===== src/rtl/epl_read_ctrl_if.sv =====
// Requester and column-mux bus for the EPLFFRAM02 read sequencer.
// Signal names carry the direction as seen from the sequencer.
interface epl_read_ctrl_if #(
  parameter int unsigned DW = 16,
  parameter int unsigned AW = 10
);
  // Requester side
  logic          pReq0_i;
  logic [AW-1:0] pAddr0_i;
  logic          pReq1_i;
  logic [AW-1:0] pAddr1_i;
  logic          pAck0_o;
  logic          pAck1_o;
  logic [DW-1:0] pRdata_o;
  logic          pErr_o;
  logic          pBusy_o;
  // Array / column-mux side
  logic [AW-2:0] pRow_o;
  logic          pWl_o;
  logic [1:0]    pAcy2_o;
  logic          pRead01_o;
  logic          pRead1_i;
  logic [DW-1:0] pDo_i;

  // Sequencer view
  modport slave (
    input  pReq0_i, pAddr0_i, pReq1_i, pAddr1_i, pRead1_i, pDo_i,
    output pAck0_o, pAck1_o, pRdata_o, pErr_o, pBusy_o,
           pRow_o, pWl_o, pAcy2_o, pRead01_o
  );

  // Requester / mux-model view
  modport master (
    output pReq0_i, pAddr0_i, pReq1_i, pAddr1_i, pRead1_i, pDo_i,
    input  pAck0_o, pAck1_o, pRdata_o, pErr_o, pBusy_o,
           pRow_o, pWl_o, pAcy2_o, pRead01_o
  );
endinterface


===== src/rtl/epl_read_ctrl.sv =====
// Round-robin read sequencer in front of the EPLFFRAM02 column read mux.
// Outputs are registered and describe the state being entered, so every
// output lines up with the state it belongs to.
module epl_read_ctrl #(
  parameter int unsigned DW        = 16,
  parameter int unsigned AW        = 10,
  parameter int unsigned SENSE_CYC = 2,
  parameter int unsigned TMO_CYC   = 4
) (
  input  logic            pClk_i,
  input  logic            nRst_i,
  epl_read_ctrl_if.slave  bus
);

  localparam int unsigned CW        = 4;
  localparam int unsigned SENSE_EFF = (SENSE_CYC < 1) ? 1 : ((SENSE_CYC > 15) ? 15 : SENSE_CYC);
  localparam int unsigned TMO_EFF   = (TMO_CYC < 1) ? 1 : ((TMO_CYC > 15) ? 15 : TMO_CYC);
  localparam logic [CW-1:0] SENSE_LD = CW'(SENSE_EFF - 1);
  localparam logic [CW-1:0] TMO_LD   = CW'(TMO_EFF);

  typedef enum logic [2:0] {
    S_IDLE, S_ROW, S_SENSE, S_MUX, S_WAIT, S_DONE
  } state_e;

  state_e        state_q, state_d;
  logic [CW-1:0] cnt_q, cnt_d;
  logic          id_q, id_d;
  logic          prio_q, prio_d;
  logic          ack0_q, ack0_d;
  logic          ack1_q, ack1_d;
  logic [DW-1:0] rdata_q, rdata_d;
  logic          err_q, err_d;
  logic          busy_q, busy_d;
  logic [AW-2:0] row_q, row_d;
  logic          wl_q, wl_d;
  logic [1:0]    acy_q, acy_d;
  logic          rd01_q, rd01_d;
  logic          gnt1;
  logic [AW-1:0] gnt_addr;

  // Next-state and next-output logic
  always_comb begin
    state_d  = state_q;
    cnt_d    = cnt_q;
    id_d     = id_q;
    prio_d   = prio_q;
    rdata_d  = rdata_q;
    row_d    = row_q;
    acy_d    = acy_q;
    err_d    = 1'b0;
    rd01_d   = 1'b0;
    ack0_d   = 1'b0;
    ack1_d   = 1'b0;
    // Requester 1 wins when alone, or on a tie when it holds priority
    gnt1     = bus.pReq1_i & (~bus.pReq0_i | prio_q);
    gnt_addr = gnt1 ? bus.pAddr1_i : bus.pAddr0_i;

    case (state_q)
      S_IDLE: begin
        if (bus.pReq0_i || bus.pReq1_i) begin
          id_d    = gnt1;
          row_d   = gnt_addr[AW-1:1];
          acy_d   = gnt_addr[0] ? 2'b10 : 2'b01;
          state_d = S_ROW;
        end
      end
      S_ROW: begin
        cnt_d   = SENSE_LD;
        state_d = S_SENSE;
      end
      S_SENSE: begin
        if (cnt_q == '0) begin
          rd01_d  = 1'b1;
          state_d = S_MUX;
        end else begin
          cnt_d = cnt_q - CW'(1);
        end
      end
      S_MUX: begin
        cnt_d   = TMO_LD;
        state_d = S_WAIT;
      end
      S_WAIT: begin
        if (bus.pRead1_i) begin
          rdata_d = bus.pDo_i;
          state_d = S_DONE;
        end else if (cnt_q <= CW'(1)) begin
          rdata_d = '0;
          err_d   = 1'b1;
          state_d = S_DONE;
        end else begin
          cnt_d = cnt_q - CW'(1);
        end
      end
      S_DONE: begin
        prio_d  = ~id_q;
        state_d = S_IDLE;
      end
      default: state_d = S_IDLE;
    endcase

    wl_d   = (state_d == S_ROW) || (state_d == S_SENSE) || (state_d == S_MUX);
    busy_d = (state_d != S_IDLE);
    if (state_d == S_DONE) begin
      ack0_d = ~id_q;
      ack1_d = id_q;
      acy_d  = 2'b00;
    end
  end

  // State and output registers
  always_ff @(posedge pClk_i or negedge nRst_i) begin
    if (!nRst_i) begin
      state_q <= S_IDLE;
      cnt_q   <= '0;
      id_q    <= 1'b0;
      prio_q  <= 1'b0;
      ack0_q  <= 1'b0;
      ack1_q  <= 1'b0;
      rdata_q <= '0;
      err_q   <= 1'b0;
      busy_q  <= 1'b0;
      row_q   <= '0;
      wl_q    <= 1'b0;
      acy_q   <= 2'b00;
      rd01_q  <= 1'b0;
    end else begin
      state_q <= state_d;
      cnt_q   <= cnt_d;
      id_q    <= id_d;
      prio_q  <= prio_d;
      ack0_q  <= ack0_d;
      ack1_q  <= ack1_d;
      rdata_q <= rdata_d;
      err_q   <= err_d;
      busy_q  <= busy_d;
      row_q   <= row_d;
      wl_q    <= wl_d;
      acy_q   <= acy_d;
      rd01_q  <= rd01_d;
    end
  end

  assign bus.pAck0_o   = ack0_q;
  assign bus.pAck1_o   = ack1_q;
  assign bus.pRdata_o  = rdata_q;
  assign bus.pErr_o    = err_q;
  assign bus.pBusy_o   = busy_q;
  assign bus.pRow_o    = row_q;
  assign bus.pWl_o     = wl_q;
  assign bus.pAcy2_o   = acy_q;
  assign bus.pRead01_o = rd01_q;

endmodule


===== src/flat_wrapper.sv =====
// flat-port wrapper written by rule: the top's interface ports become plain ports
module epl_read_ctrl_flat 
#(
  parameter int unsigned DW        = 16,
  parameter int unsigned AW        = 10,
  parameter int unsigned SENSE_CYC = 2,
  parameter int unsigned TMO_CYC   = 4
)
  (pClk_i, nRst_i, bus_pReq0_i, bus_pAddr0_i, bus_pReq1_i, bus_pAddr1_i, bus_pRead1_i, bus_pDo_i, bus_pAck0_o, bus_pAck1_o, bus_pRdata_o, bus_pErr_o, bus_pBusy_o, bus_pRow_o, bus_pWl_o, bus_pAcy2_o, bus_pRead01_o);
  epl_read_ctrl_if #(.DW(DW), .AW(AW)) bus_i ();
  input  logic pClk_i;
  input  logic nRst_i;
  input wire logic [$bits(bus_i.pReq0_i)-1:0] bus_pReq0_i;
  input wire logic [$bits(bus_i.pAddr0_i)-1:0] bus_pAddr0_i;
  input wire logic [$bits(bus_i.pReq1_i)-1:0] bus_pReq1_i;
  input wire logic [$bits(bus_i.pAddr1_i)-1:0] bus_pAddr1_i;
  input wire logic [$bits(bus_i.pRead1_i)-1:0] bus_pRead1_i;
  input wire logic [$bits(bus_i.pDo_i)-1:0] bus_pDo_i;
  output wire logic [$bits(bus_i.pAck0_o)-1:0] bus_pAck0_o;
  output wire logic [$bits(bus_i.pAck1_o)-1:0] bus_pAck1_o;
  output wire logic [$bits(bus_i.pRdata_o)-1:0] bus_pRdata_o;
  output wire logic [$bits(bus_i.pErr_o)-1:0] bus_pErr_o;
  output wire logic [$bits(bus_i.pBusy_o)-1:0] bus_pBusy_o;
  output wire logic [$bits(bus_i.pRow_o)-1:0] bus_pRow_o;
  output wire logic [$bits(bus_i.pWl_o)-1:0] bus_pWl_o;
  output wire logic [$bits(bus_i.pAcy2_o)-1:0] bus_pAcy2_o;
  output wire logic [$bits(bus_i.pRead01_o)-1:0] bus_pRead01_o;
  assign bus_i.pReq0_i = bus_pReq0_i;
  assign bus_i.pAddr0_i = bus_pAddr0_i;
  assign bus_i.pReq1_i = bus_pReq1_i;
  assign bus_i.pAddr1_i = bus_pAddr1_i;
  assign bus_i.pRead1_i = bus_pRead1_i;
  assign bus_i.pDo_i = bus_pDo_i;
  assign bus_pAck0_o = bus_i.pAck0_o;
  assign bus_pAck1_o = bus_i.pAck1_o;
  assign bus_pRdata_o = bus_i.pRdata_o;
  assign bus_pErr_o = bus_i.pErr_o;
  assign bus_pBusy_o = bus_i.pBusy_o;
  assign bus_pRow_o = bus_i.pRow_o;
  assign bus_pWl_o = bus_i.pWl_o;
  assign bus_pAcy2_o = bus_i.pAcy2_o;
  assign bus_pRead01_o = bus_i.pRead01_o;
  epl_read_ctrl #(.DW(DW), .AW(AW), .SENSE_CYC(SENSE_CYC), .TMO_CYC(TMO_CYC)) u_core (.pClk_i(pClk_i), .nRst_i(nRst_i), .bus(bus_i));
endmodule

===== config.mk =====
export PLATFORM = ihp-sg13g2
export DESIGN_NAME = epl_read_ctrl_flat
export DESIGN_NICKNAME = d
export VERILOG_FILES = /design/src/rtl/epl_read_ctrl_if.sv /design/src/rtl/epl_read_ctrl.sv /design/src/flat_wrapper.sv
export SDC_FILE = /design/constraint.sdc
export NUM_CORES = 1
export LEC_CHECK = 0
export BUFFER_PORTS_ARGS = -buffer_cell sg13g2_buf_4
export CORE_ASPECT_RATIO = 1.5
export CORE_UTILIZATION = 51
export DETAILED_ROUTE_END_ITERATION = 10
export PLACE_DENSITY = 0.89
export SETUP_SLACK_MARGIN = 0.1
export SLEW_MARGIN = 20
export SYNTH_ARGS = -nofsm -noshare
export SYNTH_HDL_FRONTEND = slang
export SYNTH_SLANG_ARGS = --single-unit

===== constraint.sdc =====
create_clock -name pClk_i -period 1.5 [get_ports pClk_i]
set_clock_uncertainty 0.15 [all_clocks]
set_input_delay 0.225 -clock pClk_i [delete_from_list [all_inputs] [get_ports pClk_i]]
set_output_delay 0.225 -clock pClk_i [all_outputs]
set_load 0.01 [all_outputs]

=== Word level (Yosys, flattened, before mapping) ===
Cells that the tools add are included.

* Bits in latches: 0
* Output and inout bits: 33
* Bits in writable memories: 0
* Memories: 0
* Bits in read-only memories: 0
* Register bits after elaboration: 42

* Bitwise gates (word level): 4
* Div/mod/pow operators: 0
* Equality and inequality tests: 12
* Order comparisons: 1
* $add $sub $neg: 1
* $mul: 0
* Multiplexer cells: 23
* Shift operators: 0
* Reductions and logical operators: 14

{| class="wikitable"
|+ Operator list
! operator !! number
|-
| 16-bit two-way mux || 2
|-
| 4-bit one-hot mux with 4 select lines || 1
|-
| 3-bit one-hot mux with 5 select lines || 1
|-
| 3-bit by 2-bit equality test with 1-bit output, second input constant || 4
|-
| 3-bit two-way mux || 4
|-
| 4-bit two-way mux || 3
|-
| 10-bit two-way mux || 1
|-
| 3-bit equality test, second input constant || 3
|-
| 2-bit two-way mux || 4
|-
| 1-bit two-way mux || 7
|-
| 3-bit by 1-bit equality test with 1-bit output, second input constant || 2
|-
| 2-bit != test, second input constant || 3
|-
| 2-bit AND reduction || 3
|-
| 2-bit nonzero test || 3
|-
| 4-bit by 1-bit <= comparator with 1-bit output, second input constant || 1
|-
| 4-bit logical NOT || 1
|-
| 4-bit AND reduction || 1
|-
| 4-bit nonzero test || 1
|-
| 4-bit by 1-bit subtractor with 4-bit output, second input constant || 1
|-
| 3-bit logical NOT || 1
|-
| 1-bit logical OR || 3
|-
| 3-bit nonzero test || 1
|-
| 1-bit NOT || 2
|-
| 1-bit bitwise AND || 1
|-
| 1-bit bitwise OR || 1
|}

=== Longest topological paths before layout ===
Gate-level depths: netlist of run 1.

* Word-level depth: 8
* Gate-level depth with buffers: 7

=== Least setup slack after synthesis of run 1 ===
OpenSTA, ideal clock, no wires.

* Kind: reg2reg
* From: register u_core.state_q[1]
* To: register u_core.acy_q[0], in the netlist u_core.bus.pAcy2_o[0]
* Cell stages (with the launch flop): 7
* Data arrival time: 0.823 ns
* Required time: 1.228 ns
* Path slack: 0.405 ns
* Path through: dfrbpq_1 > buf_16 > nor3_2 > o21ai_1 > inv_2 > o21ai_1 > mux2_1

* Longest elaborated chain between the ends: 6
* Elaborated cells on any way between the ends: 15
* Those cells by class: 5 x eq/ne; 6 x mux; 4 x reduce/logical

{| class="wikitable"
|+ Ends and longest elaborated chain
! item !! RTL line !! RTL
|-
| from (decl) || epl_read_ctrl.sv:25 || <nowiki>state_e state_q, state_d;</nowiki>
|-
| from (signal assigned) || epl_read_ctrl.sv:128 || <nowiki>state_q <= state_d;</nowiki>
|-
| 3-bit two-way mux || epl_read_ctrl.sv:87 || <nowiki>end else if (cnt_q <= CW'(1)) begin</nowiki>
|-
| 3-bit two-way mux || epl_read_ctrl.sv:84 || <nowiki>if (bus.pRead1_i) begin</nowiki>
|-
| 3-bit one-hot mux with 5 select lines || epl_read_ctrl.sv:58 || <nowiki>case (state_q)</nowiki>
|-
| 3-bit equality test || epl_read_ctrl.sv:104 || <nowiki>if (state_d == S_DONE) begin</nowiki>
|-
| 2-bit nonzero test (no line) || -- ||
|-
| 2-bit AND reduction (no line) || -- ||
|-
| to (signal assigned) || epl_read_ctrl.sv:139 || <nowiki>acy_q <= acy_d;</nowiki>
|-
| to (decl) || epl_read_ctrl.sv:36 || <nowiki>logic [1:0] acy_q, acy_d;</nowiki>
|}

Parallel ways exist; a longest one is shown, timed or not.
A chain may end at the register's enable or synchronous reset.

=== Worst setup path after layout of run 1 ===
* From: register u_core.state_q[2]
* To: register u_core.rdata_q[9], in the netlist u_core.bus.pRdata_o[9]

* Longest elaborated chain between the ends: 2

{| class="wikitable"
|+ Ends and longest elaborated chain
! item !! RTL line !! RTL
|-
| 3-bit equality test || epl_read_ctrl.sv:58 ||
|-
| 2-bit AND reduction (no line) || -- ||
|-
| to (signal assigned) || epl_read_ctrl.sv:134 || <nowiki>rdata_q <= rdata_d;</nowiki>
|-
| to (decl) || epl_read_ctrl.sv:31 || <nowiki>logic [DW-1:0] rdata_q, rdata_d;</nowiki>
|}

No other way between the ends.

==> results of run 1 <==
critical path, stage by stage (launching register included):
cell and delay [ns]:
dfrbpq_1 0.27, nand2b_2 0.11, nor2_2 0.11, nand2b_1 0.21, buf_2 0.18, a22oi_1 0.12, inv_1 0.07
layout by cell type (no fill, tap or decap), types with 2 or more instances in the layout:
cell type	netlist	layout
a21o_1	3	3
a21oi_1	7	7
a221oi_1	2	2
a22oi_1	17	17
and2_1	4	4
buf_1	2	17
buf_2	5	4
buf_4	1	82
dfrbpq_1	42	42
inv_1	22	28
mux2_1	21	21
nand2_1	4	4
nand2b_1	4	4
nor2_1	14	14
nor2b_1	4	3
nor2b_2	1	2
nor3_1	2	2
nor3_2	2	2
nor4_1	2	2
o21ai_1	11	11
worst min path at each step:
stage / slack [ns] / cells past startpoint / start / to
6_report: 0.04 / 3 / bus_pDo_i[4] / u_core.bus.pRdata_o[4]
5_1_grt: 0.02 / 3 / bus_pDo_i[4] / u_core.bus.pRdata_o[4]
4_1_cts: 0.03 / 3 / bus_pDo_i[4] / u_core.bus.pRdata_o[4]
3_5_place_dp: 0.14 / 1 / u_core.id_q / u_core.bus.pAck0_o
3_3_place_gp: 0.13 / 1 / u_core.id_q / u_core.bus.pAck0_o
2_1_floorplan: 0.11 / 1 / u_core.id_q / u_core.bus.pAck0_o
cells in the mapped netlist:
| cell type | instances |
|---|---|
| dfrbpq_1 | 42 |
| o21ai_1 | 11 |
| nand2b_1 | 4 |
| buf_8 | 2 |
| a221oi_1 | 2 |
| nor2b_1 | 4 |
| buf_1 | 2 |
| buf_2 | 5 |
| nor2_1 | 14 |
| nand2b_2 | 1 |
| nor3_2 | 2 |
| a21oi_1 | 7 |
| a21o_1 | 3 |
| or4_1 | 1 |
| buf_4 | 1 |
| a22oi_1 | 17 |
| nand4_1 | 1 |
| nor3_1 | 2 |
| mux2_1 | 21 |
| inv_1 | 22 |
| nor2b_2 | 1 |
| nand2_1 | 4 |
| xnor2_1 | 1 |
| nor4_1 | 2 |
| nor2_2 | 1 |
| inv_2 | 1 |
| and2_1 | 4 |
| or3_1 | 1 |
| buf_16 | 1 |
power by group:
group | total (mW) | internal (mW) | switching (mW)
Sequential | 2.38 | 2.18 | 0.203
Combinational | 1.50 | 0.817 | 0.687
Clock | 0.511 | 0.233 | 0.277
Total | 4.39 | 3.23 | 1.17
sequential cells by signal, indices dropped and copies added (netlist names):
name                  flops
u_core.id_q               1
u_core.bus.pErr_o         1
u_core.bus.pAck1_o        1
u_core.bus.pBusy_o        1
u_core.bus.pRow_o         9
u_core.bus.pRead01_o      1
u_core.bus.pWl_o          1
u_core.state_q            3
u_core.cnt_q              4
u_core.bus.pAck0_o        1
u_core.bus.pAcy2_o        2
u_core.bus.pRdata_o      16
u_core.prio_q             1
kinds of logic (layout without fill, tap and decap cells):
family / after synthesis / count (layout) / synth area share, %
XOR/XNOR: 1 / 1 / 0.409
flip-flops: 42 / 42 / 58.0
AO/OA/AOI/OAI: 40 / 40 / 11.7
buffers and inverters: 34 / 132 / 8.28
multiplexers: 21 / 21 / 10.7
AND/OR/NAND/NOR: 42 / 42 / 10.9
area by class of cell:
type                       instances  area, µm²  share of cell area [%]
inverter                          23        127                    2.66
timing repair buffer              94       1220                    25.6
sequential                        42       2060                    43.1
multi-input combinational        104       1200                    25.2
clock inverter                     6       32.7                   0.685
clock buffer                       9        131                    2.74
per-layer routing:
layer   GRT usage, %  share of wire [%]  routed length, µm
Metal4             0                5.1                404
Metal5             0                  0                  0
Metal2          23.1                 56               4420
Metal3          10.3                 39               3030
per-stage QoR:
| stage | area, µm² | std cells | hold slack (ns) |
|---|---|---|---|
| 2_1_floorplan | 3550 | 180 | 0.110 |
| 4_1_cts | 4760 | 278 | 0.0323 |
| 5_1_grt | 4770 | 278 | 0.0182 |
| 6_report | 4770 | 278 | 0.0395 |
| 3_5_place_dp | 4600 | 263 | 0.136 |
| 3_3_place_gp | 4600 | 263 | 0.128 |
what timing repair did:
action | 4_1_cts | 5_1_grt
endpoints found under the hold margin | 0 | 0
setup endpoints to repair | 0 | 11
gates resized for setup | 0 | 3
setup buffers | 0 | 0
==> results.cfg, run 1 <==
[finish]
utilization_pct = 71.7
layout.nets = 315
nFillCells = 285
drive_gt1_share_pct = 33.5
syn_to_final_growth_pct = 34.3
diodes = 0

[cts]
htree_levels = 3
cts.sinks = 42
cts_root_buf = buf_4
cts_tree = done
clk_pin_slew_ns = 0.05
clk_latency_ns = 0.22
cts_buffer_depth = 2
hold_buffers = 0
cts_inserted_buffers = 9

[grt]
grt.total_usage_pct = 7.96
grt_first_pass_wirelength_mm = 12.1
grt_pass1_vias = 1627
overflow = 0
antenna_found_initial = 0
grt_max_degree = 9

[timing]
maxSlewHeadroom_pct = 88.5
hold_violations = 0
tightest_slew_ns = 0.289
period_needed_ns = 1.33
rsz0062_at_grt = false
min_period_over_period_pct = 88.6
max_freq_mhz = 752
drv_fanout = 0
tns_ns = 0
worst_slack_ns = 0.171
drv_slew = 0
setup_viol = 0

[setup_path]
critPathCaptureType = register
crit_path_start = u_core.state_q[2]
rr_startpoint = u_core.state_q[2]
startpoint_type = register
cp-endpoint = u_core.bus.pRdata_o[9]
required_ns = 1.46
r2r_cells = 6
worstPathMaxFanout = 8
r2r-end = u_core.bus.pRdata_o[9]
crit_type = reg2reg
arrival_ns = 1.29
worst-r2r-setup-slack_ns = 0.17

[logic_synthesis]
syn_avg_cell_area_um2 = 19.7
yosysTopAreaCellShare_pct = 58.0
syn-num-nets = 221
synth_cell_types = 29
yosys_register_bits = 42
synthCells = 180
ys_seq_area_share_pct = 58.0
syn_area_mm2 = 0.00355
yosys_warnings = 1
yosys.area.top_type = dfrbpq_1
synthTopCellsByArea = dfrbpq_1 58%, mux2_1 11%, a22oi_1 5.2%

[run_status]
outcome = completed

[floorplanning]
ioPinCount = 74
die_h_um = 137
fp.coreArea_mm2 = 0.00665
die_area_mm2 = 0.0141
die_w_um = 103
rows = 26
taps = 0
initial_core_util_pct = 53.4

[drt]
viasPerCell = 6.01
wl_per_cell_um = 28.3
wl_mm = 7.86
detail-route-antenna-nets = 0
route.detailed.drc = 0
num_vias = 1670
dr.pass1.iters = 4
drtIter0Drc = 179

[flow_run]
max_cap_viol_count = 0

[placement]
dpl_worst_slack_ns = 0.199
routabilityCongestion = 0.519
io_buffers = 73
dp_hpwl_mm = 6.04

[pwr]
ir_drop_v = 0.00629
total_power_mw = 4.39
leakage_nw = 160
p_per_area_mw_per_mm2 = 921

[min_path]
hold_path_class = in2reg
No activity file was read; power rests on OpenSTA's default activity.
==> run 2: changes to the inputs <==
--- a/config.mk
+++ b/config.mk
@@ -12,2 +12,4 @@
 export PLACE_DENSITY = 0.89
+export RECOVER_POWER = 25
+export REMOVE_ABC_BUFFERS = 1
 export SETUP_SLACK_MARGIN = 0.1
--- a/constraint.sdc
+++ b/constraint.sdc
@@ -4,2 +4,2 @@
 set_output_delay 0.225 -clock pClk_i [all_outputs]
-set_load 0.01 [all_outputs]
+set_load 0.1 [all_outputs]
==> run 2 against run 1 <==
  * Global-route usage decreased by 0.15 points
  * Die area unchanged
  * Count of clock-buffer cells in the layout unchanged
  * Register-to-register slack about the same
  * Combinational power increased by 80%
  * Hold slack about the same
  * Via count decreased by 4.0%
  * Sequential power about the same
  * Non-clock buffer count decreased by 1
  * Utilization about the same
  * Fmax decreased by 0.52%
  * Routed wire length decreased by 4.5%
  * Critical path type unchanged
  * Largest cell class unchanged
==> results.cfg, run 2 (synthesis results as in run 1) <==
[pwr]
leakage_nw = 160
ir_drop_v = 0.0105
p_per_area_mw_per_mm2 = 1170

[drt]
dr.pass1.iters = 4
detail-route-antenna-nets = 0
wl_per_cell_um = 27.1
viasPerCell = 5.79
wl_mm = 7.51
route.detailed.drc = 0
drtIter0Drc = 127
num_vias = 1604

[finish]
layout.nets = 314
nFillCells = 284
largest_reg_flops = 16
diodes = 0
layout_common_cells = 81 x buf_4, 42 x dfrbpq_1, 28 x inv_1, 21 x mux2_1, 18 x buf_1
stdcell_count = 277
drive_gt1_share_pct = 33.2
final_area_mm2 = 0.00477
final_common_cell = buf_4
seq_area_mm2 = 0.00206
multi_input_area_mm2 = 0.00121
syn_to_final_growth_pct = 34.4

[grt]
grt_pass1_vias = 1674
grt_max_degree = 9
antenna_found_initial = 0
grt.total_usage_pct = 7.82
grt_first_pass_wirelength_mm = 11.6
overflow = 0

[setup_path]
worstPathMaxFanout = 7
worst-r2r-setup-slack_ns = 0.16
rr_startpoint = u_core.cnt_q[1]
r2r-end = u_core.bus.pRdata_o[8]
critPathSlowestCell = dfrbpq_1
crit_path_start = u_core.cnt_q[1]
slowest_delay_ns = 0.23
path_cells = nor3_2 > nor2_1 > nand2b_2 > buf_2 > buf_1 > a22oi_1 > inv_1
crit_type = reg2reg
cp-endpoint = u_core.bus.pRdata_o[8]
critPathCaptureType = register
arrival_ns = 1.30
required_ns = 1.46
r2r_cells = 7
startpoint_type = register

[timing]
max_freq_mhz = 749
maxSlewHeadroom_pct = 88.3
rsz0062_at_grt = false
worst_slack_ns = 0.164
min_period_over_period_pct = 89.1
drv_fanout = 0
setup_viol = 0
tns_ns = 0
period_needed_ns = 1.34
drv_slew = 0
hold_violations = 0
tightest_slew_ns = 0.293

[cts]
clk_latency_ns = 0.22
cts_inserted_buffers = 9
cts.sinks = 42
cts_buffer_depth = 2
cts_tree = done
htree_levels = 3
cts_root_buf = buf_4
cts_setup_buffers = 0
clk_pin_slew_ns = 0.04

[placement]
place_area_mm2 = 0.00462
dpl_worst_slack_ns = 0.146
dpl.cell_count = 262
dp_hpwl_mm = 6.23
routabilityCongestion = 0.467
io_buffers = 73

[flow_run]
max_cap_viol_count = 0

[floorplanning]
die_h_um = 137
ioPinCount = 74
initial_core_util_pct = 53.4
die_w_um = 103
fp.coreArea_mm2 = 0.00665
taps = 0
rows = 26
die_area_mm2 = 0.0141

[run_status]
outcome = completed

[min_path]
hold_path_class = in2reg
## run 2: layout make-up
| type | count | share of cell area, % |
|---|---|---|
| timing repair buffer | 93 | 25.5 |
| sequential | 42 | 43.1 |
| clock buffer | 9 | 2.74 |
| clock inverter | 6 | 0.684 |
| multi-input combinational | 104 | 25.3 |
| inverter | 23 | 2.66 |
## run 2: through the flow
step / hold slack, ns / power [mW] / utilization (%)
finish: 0.0398 / 5.58 / 71.7
detailed placement: 0.142 / 5.12 / 69.4
global route: 0.0129 / 5.82 / 71.7
global placement: 0.129 / 5.06 / 69.4
CTS: 0.0259 / 5.61 / 71.8
floorplan: 0.111 / 4.30 / -
## run 2: repair_timing
action / CTS / global route
hold buffers: 0 / 0
gates resized for setup: 0 / 2
endpoints found under the setup margin: 0 / 9
## run 2: report_power, final
group	internal [mW]	switching (mW)
combinational	0.844	1.86
clock	0.233	0.259
sequential	2.18	0.208
## run 2: how the worst min path moves through the flow
stage	startpoint	to	slack [ns]	cells after the start
2_1_floorplan	u_core.id_q	u_core.bus.pAck0_o	0.11	1
3_3_place_gp	u_core.prio_q	u_core.prio_q	0.13	2
3_5_place_dp	u_core.id_q	u_core.bus.pAck0_o	0.14	1
4_1_cts	nRst_i	u_core.bus.pRdata_o[7]	0.03	1
5_1_grt	bus_pDo_i[14]	u_core.bus.pRdata_o[14]	0.01	3
6_report	bus_pDo_i[14]	u_core.bus.pRdata_o[14]	0.04	3
## run 2: per-layer routing
metal	part of all wire (%)	global-route usage (%)	vias up	wire [µm]
Metal1	-	-	843	-
Metal2	63	24.6	722	4730
Metal3	33	8.72	39	2510
Metal4	3.6	0	0	268
Metal5	0	0	-	0
## run 2: worst max-delay path: cells and delay by family, from the launching register on
family          cells  cell delay, ns
flops               1            0.23
compound gates      1            0.11
buf+inv             3            0.28
simple gates        3            0.45
==> run 3: changes to the inputs <==
ABC_AREA = 1   (was unset)
CORE_MARGIN = 22   (was unset)
CORE_UTILIZATION = 50   (was 51)
PLACE_DENSITY = 0.88   (was 0.89)
==> run 3 against run 2 <==
  * Synthesized cell count up 19%
  * Critical path depth unchanged
  * Routed wire length up 7.2%
  * Worst setup slack better by 0.033 ns
  * Cell count up 16%
  * First-iteration DRC count down 36%
  * Area after synthesis down 2.9%
  * Non-clock buffer count up 5
  * Hold slack worse by 0.028 ns
  * Count of clock-buffer cells in the layout unchanged
  * Final area up 1.9%
  * Largest cell class unchanged
  * Highest routed layer unchanged
==> results.cfg, run 3 <==
[run_status]
outcome = completed

[drt]
wl_mm = 8.05
wl_per_cell_um = 25.0
route.detailed.drc = 0
detail-route-antenna-nets = 0
viasPerCell = 5.38
num_vias = 1732
dr.pass1.iters = 4
drtIter0Drc = 81
wl_metal3_mm = 3.28
wl_metal4_um = 55
highest-signal-layer = Metal4
metal2Wirelength_mm = 4.72

[grt]
grt_max_degree = 9
grt_pass1_vias = 1760
antenna_found_initial = 0
grt.total_usage_pct = 6.65
grt_first_pass_wirelength_mm = 11.5
overflow = 0

[cts]
cts_root_buf = buf_4
cts_setup_buffers = 0
cts_inserted_buffers = 9
cts_buffer_depth = 2
htree_levels = 3
cts_tree = done
hold_buffers = 1
ctsResizeCount = 0
clk_latency_ns = 0.22
clk_pin_slew_ns = 0.05
cts.sinks = 42

[finish]
seq_area_mm2 = 0.00206
layout.nets = 359
syn_to_final_growth_pct = 40.9
diodes = 0
largest_reg_flops = 16
utilization_pct = 73.1
final_common_cell = buf_4
stdcell_count = 322
drive_gt1_share_pct = 29.2
multi_input_area_mm2 = 0.00118
layout_common_cells = 81 x buf_4, 49 x nand2_1, 42 x dfrbpq_1, 35 x inv_1, 27 x o21ai_1
final_area_mm2 = 0.00486
nFillCells = 296

[logic_synthesis]
yosysTopAreaCellShare_pct = 59.7
synth-compound-area-share_pct = 11.8
synth_flop_cell = dfrbpq_1
synthCells = 214
synthTopCellsByArea = dfrbpq_1 60%, nand2_1 10%, o21ai_1 7.1%
synth-simple-area-share_pct = 22.0
synth_most_common_cell = nand2_1
yosys.area.top_type = dfrbpq_1
yosys_register_bits = 42
synth_cell_types = 23
synth-xor-area-share_pct = 0.421
synth_comb_area_leader = simple AND/OR/NAND/NOR gates
yosys_warnings = 1
syn_area_mm2 = 0.00345
ys_seq_area_share_pct = 59.7
syn_avg_cell_area_um2 = 16.1
synthMuxAreaShare_pct = 0
ys_top_cells_by_count = 49 x nand2_1, 42 x dfrbpq_1, 29 x inv_1

[setup_path]
arrival_ns = 1.24
path_cells = dlygate4sd3_1 > buf_4 > inv_1 > nor2_2 > buf_1 > nand2_1 > o21ai_1
r2r-end = u_core.bus.pRdata_o[5]
worst-r2r-setup-slack_ns = 0.27
startpoint_type = input pin
crit_type = in2reg
worstPathMaxFanout = 7
critPathCaptureType = register
critPathSlowestCell = dlygate4sd3_1
required_ns = 1.44
slowest_delay_ns = 0.36
r2r_cells = 6
rr_startpoint = u_core.state_q[0]

[pwr]
p_per_area_mw_per_mm2 = 1130
ir_drop_v = 0.0114
switching_share_pct = 42.9
clkPwrFrac_pct = 8.8
leakage_nw = 151
total_power_mw = 5.51
internal-power_mw = 3.15
p_sw_mw = 2.37
p_comb_share_pct = 47.8
power_frac_seq_pct = 43.4

[timing]
tns_ns = 0
hold_ws_ns = 0.0118
min_period_over_period_pct = 86.8
maxSlewHeadroom_pct = 86.9
max_freq_mhz = 768
drv_slew = 0
rsz0062_at_grt = false
hold_violations = 0
period_needed_ns = 1.30
drv_fanout = 0
tightest_slew_ns = 0.328
worst_slack_ns = 0.198
setup_viol = 0

[placement]
dp_hpwl_mm = 6.15
place_area_mm2 = 0.00461
io_buffers = 73
dpl.cell_count = 301
dpl_worst_slack_ns = 0.290
routabilityCongestion = 0.516

[floorplanning]
die_h_um = 146
die_w_um = 112
initial_core_util_pct = 51.9
rows = 26
taps = 0
ioPinCount = 74
fp.coreArea_mm2 = 0.00665
die_area_mm2 = 0.0163

[min_path]
hold_start = bus_pDo_i[7]
hold_end = u_core.bus.pRdata_o[7]
whs_path_depth = 3
hold_path_class = in2reg

[flow_run]
max_cap_viol_count = 0
run 3: cell count changes after synthesis, moves of 4 or more:
cell	change
mux2_1	-21
a22oi_1	-14
nand2_1	+45
nand3_1	+10
nor2b_1	+4
inv_1	+7
o21ai_1	+16
a21oi_1	+4
and2_1	-4
run 3: worst max-delay path by stage:
stage,slack [ns],start,endpoint
after floorplan,0.13,bus_pReq1_i,u_core.bus.pAcy2_o[0]
after detailed placement,0.29,bus_pReq1_i,u_core.bus.pRow_o[2]
final,0.20,bus_pRead1_i,u_core.bus.pRdata_o[5]
after global routing,0.11,bus_pRead1_i,u_core.cnt_q[0]
after CTS,0.22,bus_pRead1_i,u_core.cnt_q[0]
after global placement,0.30,bus_pReq0_i,u_core.bus.pAcy2_o[0]
run 3: cells by family after synthesis:
group / count (synthesis)
flops: 42
compound gates: 43
xor+xnor: 1
buf+inv: 36
simple gates: 92
run 3: layer usage:
| metal | vias up | track usage [%] |
|---|---|---|
| Metal1 | 931 | - |
| Metal4 | 0 | 0 |
| Metal3 | 15 | 9.77 |
| Metal2 | 786 | 17.8 |
| Metal5 | - | 0 |
run 3: area by class of cell:
cell class	count	share of cell area, %
Clock buffer	9	2.69
Clock inverter	6	0.672
Inverter	31	3.55
Multi-Input combinational cell	136	24.3
Sequential cell	42	42.3
Timing Repair Buffer	98	26.5
run 3: power by group through the flow:
| stage | clock network (mW) | logic, mW | registers (mW) |
|---|---|---|---|
| after global placement | 0 | 2.58 | 2.38 |
| final | 0.485 | 2.64 | 2.39 |
| after CTS | 0.494 | 2.63 | 2.39 |
| after detailed placement | 0 | 2.62 | 2.40 |
| after floorplan | 0 | 0.589 | 3.65 |
| after global routing | 0.536 | 2.79 | 2.43 |
run 3: critical path, delay by kind of cell:
kind            cells  cell delay, ns
buf+inv             4            0.70
simple gates        2            0.25
compound gates      1            0.06
